===== src/rtl/icache.sv =====
// ============================================================================
// icache : direct-mapped read-only instruction cache, 2-word blocks, 5-state fill FSM
// rev 1.0
// ============================================================================
`default_nettype none

module icache #(
  parameter int SETS = 16
) (
  input  logic        CLK,
  input  logic        nRST,
  input  logic        imemREN,
  input  logic [31:0] imemaddr,
  input  logic        iflush,
  output logic        ihit,
  output logic [31:0] imemload,
  output logic        iREN,
  output logic [31:0] iaddr,
  input  logic        iwait,
  input  logic [31:0] iload
);

  localparam int IW = $clog2(SETS);
  localparam int TW = 29 - IW;

  localparam logic [2:0] IDLE   = 3'd0;
  localparam logic [2:0] FETCH0 = 3'd1;
  localparam logic [2:0] GAP0   = 3'd2;
  localparam logic [2:0] FETCH1 = 3'd3;
  localparam logic [2:0] GAP1   = 3'd4;

  logic [2:0]         state;
  logic [2:0]         state_nxt;
  logic [SETS-1:0]    valid;
  logic [SETS*TW-1:0] tags;
  logic [SETS*32-1:0] word0;
  logic [SETS*32-1:0] word1;
  logic [TW-1:0]      miss_tag;
  logic [IW-1:0]      miss_idx;

  logic [TW-1:0]      req_tag;
  logic [IW-1:0]      req_idx;
  logic               req_off;
  logic               tag_match;
  logic               hit;
  logic               miss;
  logic               unused_addr_bits;

  assign req_tag          = imemaddr[31:3+IW];
  assign req_idx          = imemaddr[2+IW:3];
  assign req_off          = imemaddr[2];
  assign unused_addr_bits = ^imemaddr[1:0];

  assign tag_match = valid[req_idx] && (tags[req_idx*TW +: TW] == req_tag);
  assign hit       = (state == IDLE) && imemREN && !iflush && tag_match;
  assign miss      = (state == IDLE) && imemREN && !iflush && !tag_match;

  always_ff @(posedge CLK or negedge nRST) begin
    if (!nRST) state <= IDLE;
    else       state <= state_nxt;
  end

  always_comb begin
    state_nxt = state;
    if (iflush) begin
      state_nxt = IDLE;
    end else begin
      case (state)
        IDLE:    if (miss)   state_nxt = FETCH0;
        FETCH0:  if (!iwait) state_nxt = GAP0;
        GAP0:                state_nxt = FETCH1;
        FETCH1:  if (!iwait) state_nxt = GAP1;
        GAP1:                state_nxt = IDLE;
        default:             state_nxt = IDLE;
      endcase
    end
  end

  always_comb begin
    ihit     = hit;
    imemload = '0;
    iREN     = 1'b0;
    iaddr    = '0;
    if (hit) imemload = req_off ? word1[req_idx*32 +: 32] : word0[req_idx*32 +: 32];
    case (state)
      FETCH0: begin
        iREN  = 1'b1;
        iaddr = {miss_tag, miss_idx, 1'b0, 2'b00};
      end
      FETCH1: begin
        iREN  = 1'b1;
        iaddr = {miss_tag, miss_idx, 1'b1, 2'b00};
      end
      default: ;
    endcase
  end

  // Valid is dropped when a fill starts so a half-written block can never hit.
  always_ff @(posedge CLK or negedge nRST) begin
    if (!nRST) begin
      valid    <= '0;
      tags     <= '0;
      word0    <= '0;
      word1    <= '0;
      miss_tag <= '0;
      miss_idx <= '0;
    end else if (iflush) begin
      valid <= '0;
    end else begin
      case (state)
        IDLE: if (miss) begin
          miss_tag       <= req_tag;
          miss_idx       <= req_idx;
          valid[req_idx] <= 1'b0;
        end
        FETCH0: if (!iwait) word0[miss_idx*32 +: 32] <= iload;
        FETCH1: if (!iwait) begin
          word1[miss_idx*32 +: 32] <= iload;
          tags[miss_idx*TW +: TW]  <= miss_tag;
          valid[miss_idx]          <= 1'b1;
        end
        default: ;
      endcase
    end
  end

endmodule

`default_nettype wire


===== config.mk =====
export PLATFORM = asap7
export DESIGN_NAME = icache
export DESIGN_NICKNAME = d
export VERILOG_FILES = /design/src/rtl/icache.sv
export SDC_FILE = /design/constraint.sdc
export NUM_CORES = 2
export LEC_CHECK = 0
export ABC_AREA = 1
export ABC_CLOCK_PERIOD_IN_PS = 910
export BUFFER_PORTS_ARGS = -buffer_cell BUFx2_ASAP7_75t_R
export CORE_UTILIZATION = 35
export CORNER = TC
export DETAILED_ROUTE_END_ITERATION = 7
export GPL_ROUTABILITY_DRIVEN = 0
export PLACE_DENSITY_LB_ADDON = 0.05
export SLEW_MARGIN = 20
export SYNTH_ARGS = -nofsm -noshare
export SYNTH_HDL_FRONTEND = slang
export SYNTH_SLANG_ARGS = --single-unit

===== constraint.sdc =====
# times in ps, capacitances in fF
create_clock -name CLK -period 910 [get_ports CLK]
set_clock_uncertainty 15 [all_clocks]
set_input_delay 273 -clock CLK [delete_from_list [all_inputs] [get_ports CLK]]
set_output_delay 273 -clock CLK [all_outputs]
set_load 10 [all_outputs]

===== asap7_excerpts/config.mk =====
# From asap7/config.mk (excerpt)
# A value set with ?= is a default, which the design's own settings replace.
export DONT_USE_CELLS          = *x1p*_ASAP7* *xp*_ASAP7*
export DONT_USE_CELLS          += SDF* ICG*
export IO_PLACER_H             ?= M4
export IO_PLACER_V             ?= M5
export PLACE_DENSITY ?= 0.60
export MIN_ROUTING_LAYER       ?= M2
export MIN_CLK_ROUTING_LAYER   ?= M4
export MAX_ROUTING_LAYER       ?= M7

===== asap7_excerpts/tech.lef =====
# From asap7/lef/asap7_tech_1x_201209.lef (excerpt)
LAYER M1
  TYPE ROUTING ;
  DIRECTION VERTICAL ;
  PITCH 0.036 ;
  WIDTH 0.018 ;
END M1
LAYER M2
  TYPE ROUTING ;
  DIRECTION HORIZONTAL ;
  WIDTH 0.018 ;
  PITCH 0.045 0.036 ;
END M2
LAYER M3
  TYPE ROUTING ;
  DIRECTION VERTICAL ;
  PITCH 0.036 ;
  WIDTH 0.018 ;
END M3
LAYER M4
  TYPE ROUTING ;
  DIRECTION HORIZONTAL ;
  PITCH 0.048 ;
  WIDTH 0.024 ;
END M4
LAYER M5
  TYPE ROUTING ;
  DIRECTION VERTICAL ;
  PITCH 0.048 ;
  WIDTH 0.024 ;
END M5
LAYER M6
  TYPE ROUTING ;
  DIRECTION HORIZONTAL ;
  PITCH 0.064 ;
  WIDTH 0.032 ;
END M6
LAYER M7
  TYPE ROUTING ;
  DIRECTION VERTICAL ;
  PITCH 0.064 ;
  WIDTH 0.032 ;
  TYPE ROUTING ;
  DIRECTION VERTICAL ;
END M7
# From asap7/lef/asap7sc7p5t_28_R_1x_220121a.lef (excerpt)
SITE asap7sc7p5t
  CLASS CORE ;
  SIZE 0.054 BY 0.270 ;
END asap7sc7p5t

===== asap7_excerpts/setRC.tcl =====
# From asap7/setRC.tcl (excerpt)
# Resistance in kohm and capacitance in fF, per um of wire. Final timing uses extracted values instead.
set_layer_rc -layer M2 -resistance 4.62311E-02 -capacitance 1.84542E-01
set_layer_rc -layer M3 -resistance 3.63251E-02 -capacitance 1.53955E-01
set_layer_rc -layer M4 -resistance 2.03083E-02 -capacitance 1.89434E-01
set_layer_rc -layer M5 -resistance 1.93005E-02 -capacitance 1.71593E-01
set_layer_rc -layer M6 -resistance 1.18619E-02 -capacitance 1.76146E-01
set_layer_rc -layer M7 -resistance 1.25311E-02 -capacitance 1.47030E-01
set_wire_rc -signal -resistance 3.23151E-02 -capacitance 1.73323E-01
set_wire_rc -clock -resistance 5.13971E-02 -capacitance 1.44549E-01

===== asap7_excerpts/cells.lib =====
/* Parts of the Liberty data used for synthesis and timing (excerpt, values as in the source).
   Cells: for some kinds of gate, the type with the most instances after synthesis. It also covers
   part of the worst setup path after layout. Delay tables are given for some arcs of that path. All
   files have the units and conditions of the first. Everything else is left out. */
/* asap7/lib/NLDM/asap7sc7p5t_AO_RVT_TT_nldm_211120.lib.gz */
library (asap7sc7p5t_AO_RVT_TT_nldm_211120) {
  delay_model : table_lookup;
  capacitive_load_unit (1,ff);
  leakage_power_unit : "1pW";
  time_unit : "1ps";
  voltage_unit : "1V";
  input_threshold_pct_fall : 50;
  input_threshold_pct_rise : 50;
  nom_temperature : 25;
  nom_voltage : 0.7;
  output_threshold_pct_fall : 50;
  output_threshold_pct_rise : 50;
  slew_lower_threshold_pct_fall : 10;
  slew_lower_threshold_pct_rise : 10;
  slew_upper_threshold_pct_fall : 90;
  slew_upper_threshold_pct_rise : 90;
  operating_conditions (PVT_0P7V_25C) {
    process : 1;
    temperature : 25;
    voltage : 0.7;
  }
  lu_table_template (delay_template_7x7_x1) {
    variable_1 : input_net_transition;
    variable_2 : total_output_net_capacitance;
  }
  cell (AO21x1_ASAP7_75t_R) {
    area : 0.08748;
    leakage_power () {
      value : 121.333;
    }
    pin (Y) {
      direction : output;
      function : "(A1 * A2) + (B)";
    }
    pin (A1) {
      direction : input;
      capacitance : 0.556025;
    }
    pin (A2) {
      direction : input;
      capacitance : 0.57002;
    }
    pin (B) {
      direction : input;
      capacitance : 0.570737;
    }
  }
  cell (AOI21x1_ASAP7_75t_R) {
    area : 0.11664;
    pin (Y) {
      direction : output;
      function : "(!A1 * !B) + (!A2 * !B)";
      timing () {
        related_pin : "A1";
        timing_sense : negative_unate;
        timing_type : combinational;
        cell_fall (delay_template_7x7_x1) {
          index_1 ("5, 10, 20, 40, 80, 160, 320");
          index_2 ("0.36, 0.72, 1.44, 2.88, 5.76, 11.52, 23.04");
          values ( \
            "6.9247, 8.00895, 10.1289, 14.2799, 22.5099, 38.838, 71.5147", \
            "8.50124, 9.59464, 11.6793, 15.8575, 24.0835, 40.409, 73.1227", \
            "10.8871, 12.3065, 14.8763, 19.2206, 27.3657, 43.7184, 76.4218", \
            "13.9507, 15.9235, 19.3821, 25.0564, 34.2292, 50.5157, 82.9706", \
            "17.9599, 20.5863, 25.2465, 32.6864, 45.0458, 64.0724, 96.4819", \
            "23.1879, 26.6457, 32.806, 42.8356, 59.5936, 84.6131, 123.871", \
            "29.6373, 34.2868, 42.3219, 55.9951, 78.002, 112.476, 164.129" \
          );
        }
      }
    }
    pin (A1) {
      direction : input;
      capacitance : 1.11252;
    }
    pin (A2) {
      direction : input;
      capacitance : 0.963289;
    }
    pin (B) {
      direction : input;
      capacitance : 1.13437;
    }
  }
}
/* asap7/lib/NLDM/asap7sc7p5t_INVBUF_RVT_TT_nldm_220122.lib.gz */
library (asap7sc7p5t_INVBUF_RVT_TT_nldm_211120) {
  lu_table_template (delay_template_7x7_x1) {
    variable_1 : input_net_transition;
    variable_2 : total_output_net_capacitance;
  }
  cell (BUFx2_ASAP7_75t_R) {
    area : 0.0729;
    leakage_power () {
      value : 136.426;
    }
    pin (Y) {
      direction : output;
      function : "A";
    }
    pin (A) {
      direction : input;
      capacitance : 0.534279;
    }
  }
  cell (INVx1_ASAP7_75t_R) {
    area : 0.04374;
    leakage_power () {
      value : 51.1588;
    }
    pin (Y) {
      direction : output;
      function : "!A";
    }
    pin (A) {
      direction : input;
      capacitance : 0.619928;
    }
  }
  cell (INVx6_ASAP7_75t_R) {
    area : 0.11664;
    pin (Y) {
      direction : output;
      function : "!A";
      timing () {
        related_pin : "A";
        timing_sense : negative_unate;
        timing_type : combinational;
        cell_rise (delay_template_7x7_x1) {
          index_1 ("5, 10, 20, 40, 80, 160, 320");
          index_2 ("5.76, 11.52, 23.04, 46.08, 92.16, 184.32, 368.64");
          values ( \
            "7.6711, 11.603, 19.3483, 34.7447, 65.5545, 127.194, 250.421", \
            "9.53525, 13.4342, 21.1629, 36.5832, 67.4061, 128.939, 252.184", \
            "12.6904, 17.1762, 24.9473, 40.4207, 71.2218, 132.832, 255.929", \
            "17.0422, 23.2415, 32.4555, 47.887, 78.5252, 139.948, 262.974", \
            "22.972, 31.4833, 44.2382, 62.9308, 93.7836, 155.129, 277.647", \
            "30.9407, 42.7202, 60.4771, 86.5164, 124.221, 185.92, 308.812", \
            "42.0196, 58.287, 82.8681, 118.309, 170.799, 245.667, 369.891" \
          );
        }
      }
    }
    pin (A) {
      direction : input;
      capacitance : 3.48244;
    }
  }
}
/* asap7/lib/NLDM/asap7sc7p5t_SEQ_RVT_TT_nldm_220123.lib */
library (asap7sc7p5t_SEQ_RVT_TT_nldm_220123) {
  cell (DFFASRHQNx1_ASAP7_75t_R) {
    area : 0.37908;
    leakage_power () {
      value : 288.555;
    }
    pin (QN) {
      direction : output;
      function : "IQN";
    }
    pin (CLK) {
      direction : input;
      capacitance : 0.462899;
    }
    pin (D) {
      direction : input;
      capacitance : 0.561679;
    }
    pin (RESETN) {
      direction : input;
      capacitance : 0.73979;
    }
    pin (SETN) {
      direction : input;
      capacitance : 1.07945;
    }
    ff (IQN,IQNN) {
      clear : "!SETN";
      clocked_on : "CLK";
      next_state : "!D";
      preset : "!RESETN";
    }
  }
}
/* asap7/lib/NLDM/asap7sc7p5t_SIMPLE_RVT_TT_nldm_211120.lib.gz */
library (asap7sc7p5t_SIMPLE_RVT_TT_nldm_211120) {
  cell (NOR2x1_ASAP7_75t_R) {
    area : 0.08748;
    leakage_power () {
      value : 82.0628;
    }
    pin (Y) {
      direction : output;
      function : "(!A * !B)";
    }
    pin (A) {
      direction : input;
      capacitance : 1.00136;
    }
    pin (B) {
      direction : input;
      capacitance : 1.01718;
    }
  }
}

The excerpt's cells in the synthesized netlist
instances and area
  cell                           number  area of all instances (sq um)
  NOR2x1                         1585    138.656
  DFFASRHQNx1                    1472    558.006
  AO21x1                         1465    128.158
  INVx1                          864     37.791
  BUFx2                          624     45.490
  AOI21x1                        174     20.295
  types not in the excerpt (38)  1847    212.329
  total                          8031    1140.725

Slew, load and delay along the final worst setup path
Extracted parasitics: loads include the wires, and delays are computed at the effective capacitance, not at the whole load.

launch
  kind = input -> output
  input arrival = 273.0 ps

arcs
  cell     timing arc  transitions   input wire delay (ps)  input transition (ps)  output load (fF)  arc delay (ps)
  BUFx12f  A -> Y      fall -> fall  0.3                    0.8                    19.25             15.5
  INVx6    A -> Y      fall -> rise  10.8                   38.4                   10.79             21.1
  BUFx3    A -> Y      rise -> rise  1.7                    28.4                   2.42              24.1
  NOR2x1   B -> Y      rise -> fall  0.3                    12.1                   1.47              12.3
  BUFx6f   A -> Y      fall -> fall  0.1                    19.7                   9.85              24.3
  AOI22x1  A1 -> Y     fall -> rise  3.8                    21.5                   1.27              19.3
  AOI21x1  A1 -> Y     rise -> fall  0.1                    23.1                   1.28              14.9
  NOR2x1   A -> Y      fall -> rise  0.1                    16.5                   2.37              19.2
  AND2x2   B -> Y      rise -> rise  0.5                    26.4                   3.14              29.6
  NOR2x1   A -> Y      rise -> fall  1.0                    20.1                   1.16              15.3
  NAND2x1  B -> Y      fall -> rise  0.1                    17.4                   1.10              14.2
  NOR2x1   A -> Y      rise -> fall  0.1                    18.5                   2.76              20.0
  NAND3x1  C -> Y      fall -> rise  1.0                    26.0                   2.83              30.5
  NOR2x1   A -> Y      rise -> fall  0.6                    39.0                   2.03              24.1
  NAND2x2  A -> Y      fall -> rise  0.3                    25.5                   7.22              28.5
  INVx5    A -> Y      rise -> fall  2.7                    47.1                   12.79             20.0
  BUFx12f  A -> Y      fall -> fall  8.5                    41.4                   8.31              27.5
  OA21x2   B -> Y      fall -> fall  5.6                    21.4                   5.48              29.1
  BUFx6f   A -> Y      fall -> fall  3.0                    28.3                   10.33             28.3

at the end point
  data arrival time = 732.9 ps
  data required time = 622.0 ps
  path slack = -110.9 ps

==> results.sh <==
export IMPL_outcome="complete, but fails checks"
export IMPL_violations="negative setup slack"
export IMPL_final_util_pct=39.7
export IMPL_cts_sinks=1472
export IMPL_drc=0
export IMPL_syn_area_mm2=0.00114
export IMPL_path_class="in -> out"
export IMPL_grt_use_total_pct=12.9
export IMPL_pwr_density_cell_mw_per_mm2=4670
export IMPL_min_path_cells=1
export IMPL_syn_area_per_cell_um2=0.142
export IMPL_min_to="tags[77]"
export IMPL_r2r_cells=8
export IMPL_regToRegStartpoint="state[2]"
export IMPL_diodes=0
export IMPL_fill_cells=16129
export IMPL_async_reset_ff_share_pct=100
export IMPL_clock_fmax_mhz=980
export IMPL_globalRouteOverflowTotal=0
export IMPL_p_leak_nw=969
export IMPL_cts_tree="built"
export IMPL_start_util_pct=35.1
export IMPL_wl_per_cell_um=3.79
export IMPL_drt_pass1_iterations=5
export IMPL_grt_max_degree=112
export IMPL_grt_pass1_wl_um=52800
export IMPL_drtAntennaViolNets=0
export IMPL_mostFrequentLayoutCell="NOR2x1"
export IMPL_grt_pass1_vias=71088
export IMPL_dr_first_iter_drc_count=2138
export IMPL_routed_wl_um=38700
export IMPL_hold_buffers=0
export IMPL_setup_violations=33
export IMPL_multi_input_area_um2=490
export IMPL_cp_required_ps=622
export IMPL_root_buffer="BUFx16f"
export IMPL_r2r_end="word1[32]"
export IMPL_tightest_slew_ps=236
export IMPL_dpl_worst_slack_ps=-137
export IMPL_yosysWarningCount=1
export IMPL_r2r_slack_ps=316
export IMPL_hp_start="tags[77]"
export IMPL_portBuffers=130
export IMPL_worstPathArrival_ps=733
export IMPL_fin_crit_ps=1021
export IMPL_clock_path_buffers=4
export IMPL_hold_viol=0
export IMPL_core_area_mm2=0.00325
export IMPL_die_h_um=59.1
export IMPL_rsz0062_at_grt="yes"
export IMPL_period_share_pct=112
export IMPL_slew_violations=0
export IMPL_ff_latch_area_um2=558
export IMPL_synth_ff_type="DFFASRHQNx1"
export IMPL_routed_via_density=8.27
export IMPL_htreeDepth=3
export IMPL_setup_slack_ps=-111
export IMPL_syn_inst=8031
export IMPL_max_slew_margin_pct=26.3
export IMPL_clk_transition_reported_paths_ps=20
export IMPL_design_area_mm2=0.00129
export IMPL_die_area_mm2=0.00349
export IMPL_vias=84342
export IMPL_synth_seq_cells=1472
export IMPL_post_dp_cell_area_mm2=0.00123
export IMPL_ios=135
export IMPL_synth_cell_types=44
export IMPL_yosysSeqAreaShare_pct=48.9
export IMPL_clk_latency_ps=124
export IMPL_die_w_um=59.1
export IMPL_cp_max_fo=7
export IMPL_layout_drive_gt1_share_pct=11.1
export IMPL_start_kind="input pin"
export IMPL_rows=211
export IMPL_maxCapViolCount=0
export IMPL_tritoncts_num_buffers=95
export IMPL_max_vdd_ir_drop_mv=2.24
export IMPL_nets=9556
export IMPL_final_cell_mix="NOR2x1, DFFASRHQNx1, TIEHIx1"
export IMPL_end_kind="primary output"
export IMPL_hold_path_class="reg -> reg"
export IMPL_cp_startpoint="imemaddr[3]"
export IMPL_area_growth_syn_to_layout_pct=13.2
export IMPL_dp_hpwl_um=23400
==> cell usage after synthesis, types with 22 or more instances <==
library cell | count | area, µm²
NOR2x1 | 1585 | 139
BUFx2 | 624 | 45.5
OAI21x1 | 250 | 29.2
BUFx3 | 26 | 2.27
DFFASRHQNx1 | 1472 | 558
NAND2x1 | 197 | 17.2
OR3x1 | 36 | 3.15
AOI21x1 | 174 | 20.3
AND3x1 | 382 | 33.4
AND2x2 | 69 | 6.04
OAI22x1 | 182 | 26.5
INVx1 | 864 | 37.8
OA21x2 | 108 | 11.0
BUFx6f | 22 | 3.21
AO21x1 | 1465 | 128
AO22x1 | 166 | 21.8
OA22x2 | 25 | 3.65
AOI22x1 | 47 | 6.85
AO221x1 | 193 | 28.1
==> sequential cells by signal, summed over array words and instances (netlist names) <==
signal and cells:
valid 16, tags 400, miss_tag 25, word0 512, miss_idx 4, state 3, word1 512
==> worst max path at each step <==
stage | to | cells after the start | slack (ps)
final | imemload[5] | 19 | -111
after CTS | imemload[13] | 19 | -93
after detailed placement | imemload[26] | 20 | -137
after floorplan | imemload[17] | 20 | -21
after global routing | imemload[13] | 19 | -124
after global placement | imemload[26] | 20 | -139
==> critical path, cell delays in order <==
cell	delay [ps]
BUFx12f	15
INVx6	21
BUFx3	24
NOR2x1	12
BUFx6f	24
AOI22x1	19
AOI21x1	15
NOR2x1	19
AND2x2	30
NOR2x1	15
NAND2x1	14
NOR2x1	20
NAND3x1	31
NOR2x1	24
NAND2x2	29
INVx5	20
BUFx12f	27
OA21x2	29
BUFx6f	28
==> logic make-up (layout without fill, tap and decap cells) <==
group                     after synthesis  count (layout)  share of synthesized area, %
and+or+nand+nor                      2333            2333                          18.1
buffers and inverters                1575            1632                          8.33
other                                   2            1474                       0.00767
DFF                                  1472            1472                          48.9
AOI/OAI and AO/OA                    2634            2634                          24.4
xor gates and xnor gates               15              15                         0.211
==> power by group <==
group	switching [mW]	internal (mW)	leakage [nW]
combinational	0.899	0.659	612
sequential	0.284	2.25	278
clock	0.759	1.18	79.2
==> stage by stage <==
| stage | hold slack [ps] | std cells | setup TNS [ps] | total power, mW |
|---|---|---|---|---|
| after floorplan | 41.7 | 9503 | -457 | 3.79 |
| after global placement | 43.2 | 9993 | -4147 | 4.10 |
| after detailed placement | 43.5 | 9993 | -4121 | 4.11 |
| after CTS | 43.5 | 10183 | -2725 | 6.04 |
| after global routing | 44.7 | 10195 | -3755 | 6.20 |
| final | 42.8 | 10195 | -3255 | 6.03 |
==> area by class of cell <==
class                   instances  share of cell area [%]
repair buffers                591                    5.52
tie cells                    1474                    4.99
repair inverters                1                 0.00904
well taps                     635                    1.43
inverters                     870                    3.00
flip-flops and latches       1472                    43.2
multi-input cells            4982                    37.9
clock inverters                32                   0.218
clock buffers                 138                    3.68
==> layer usage <==
metal | global-route usage (%) | up-vias | wire [µm]
M1 | - | 27989 | -
M2 | 31.4 | 51118 | 15500
M3 | 27.3 | 4927 | 19500
M4 | 2.34 | 308 | 3150
M5 | 1.48 | 0 | 585
M6 | 0 | 0 | 0
M7 | 0 | - | 0
==> repair_timing <==
item	CTS	global route
cloned	7	2
pin swaps	24	7
setup buffers	13	2
hold endpoints to repair	0	0
setup endpoints to repair	33	33
resized for setup	181	9
(Power assumes the default switching activity.)
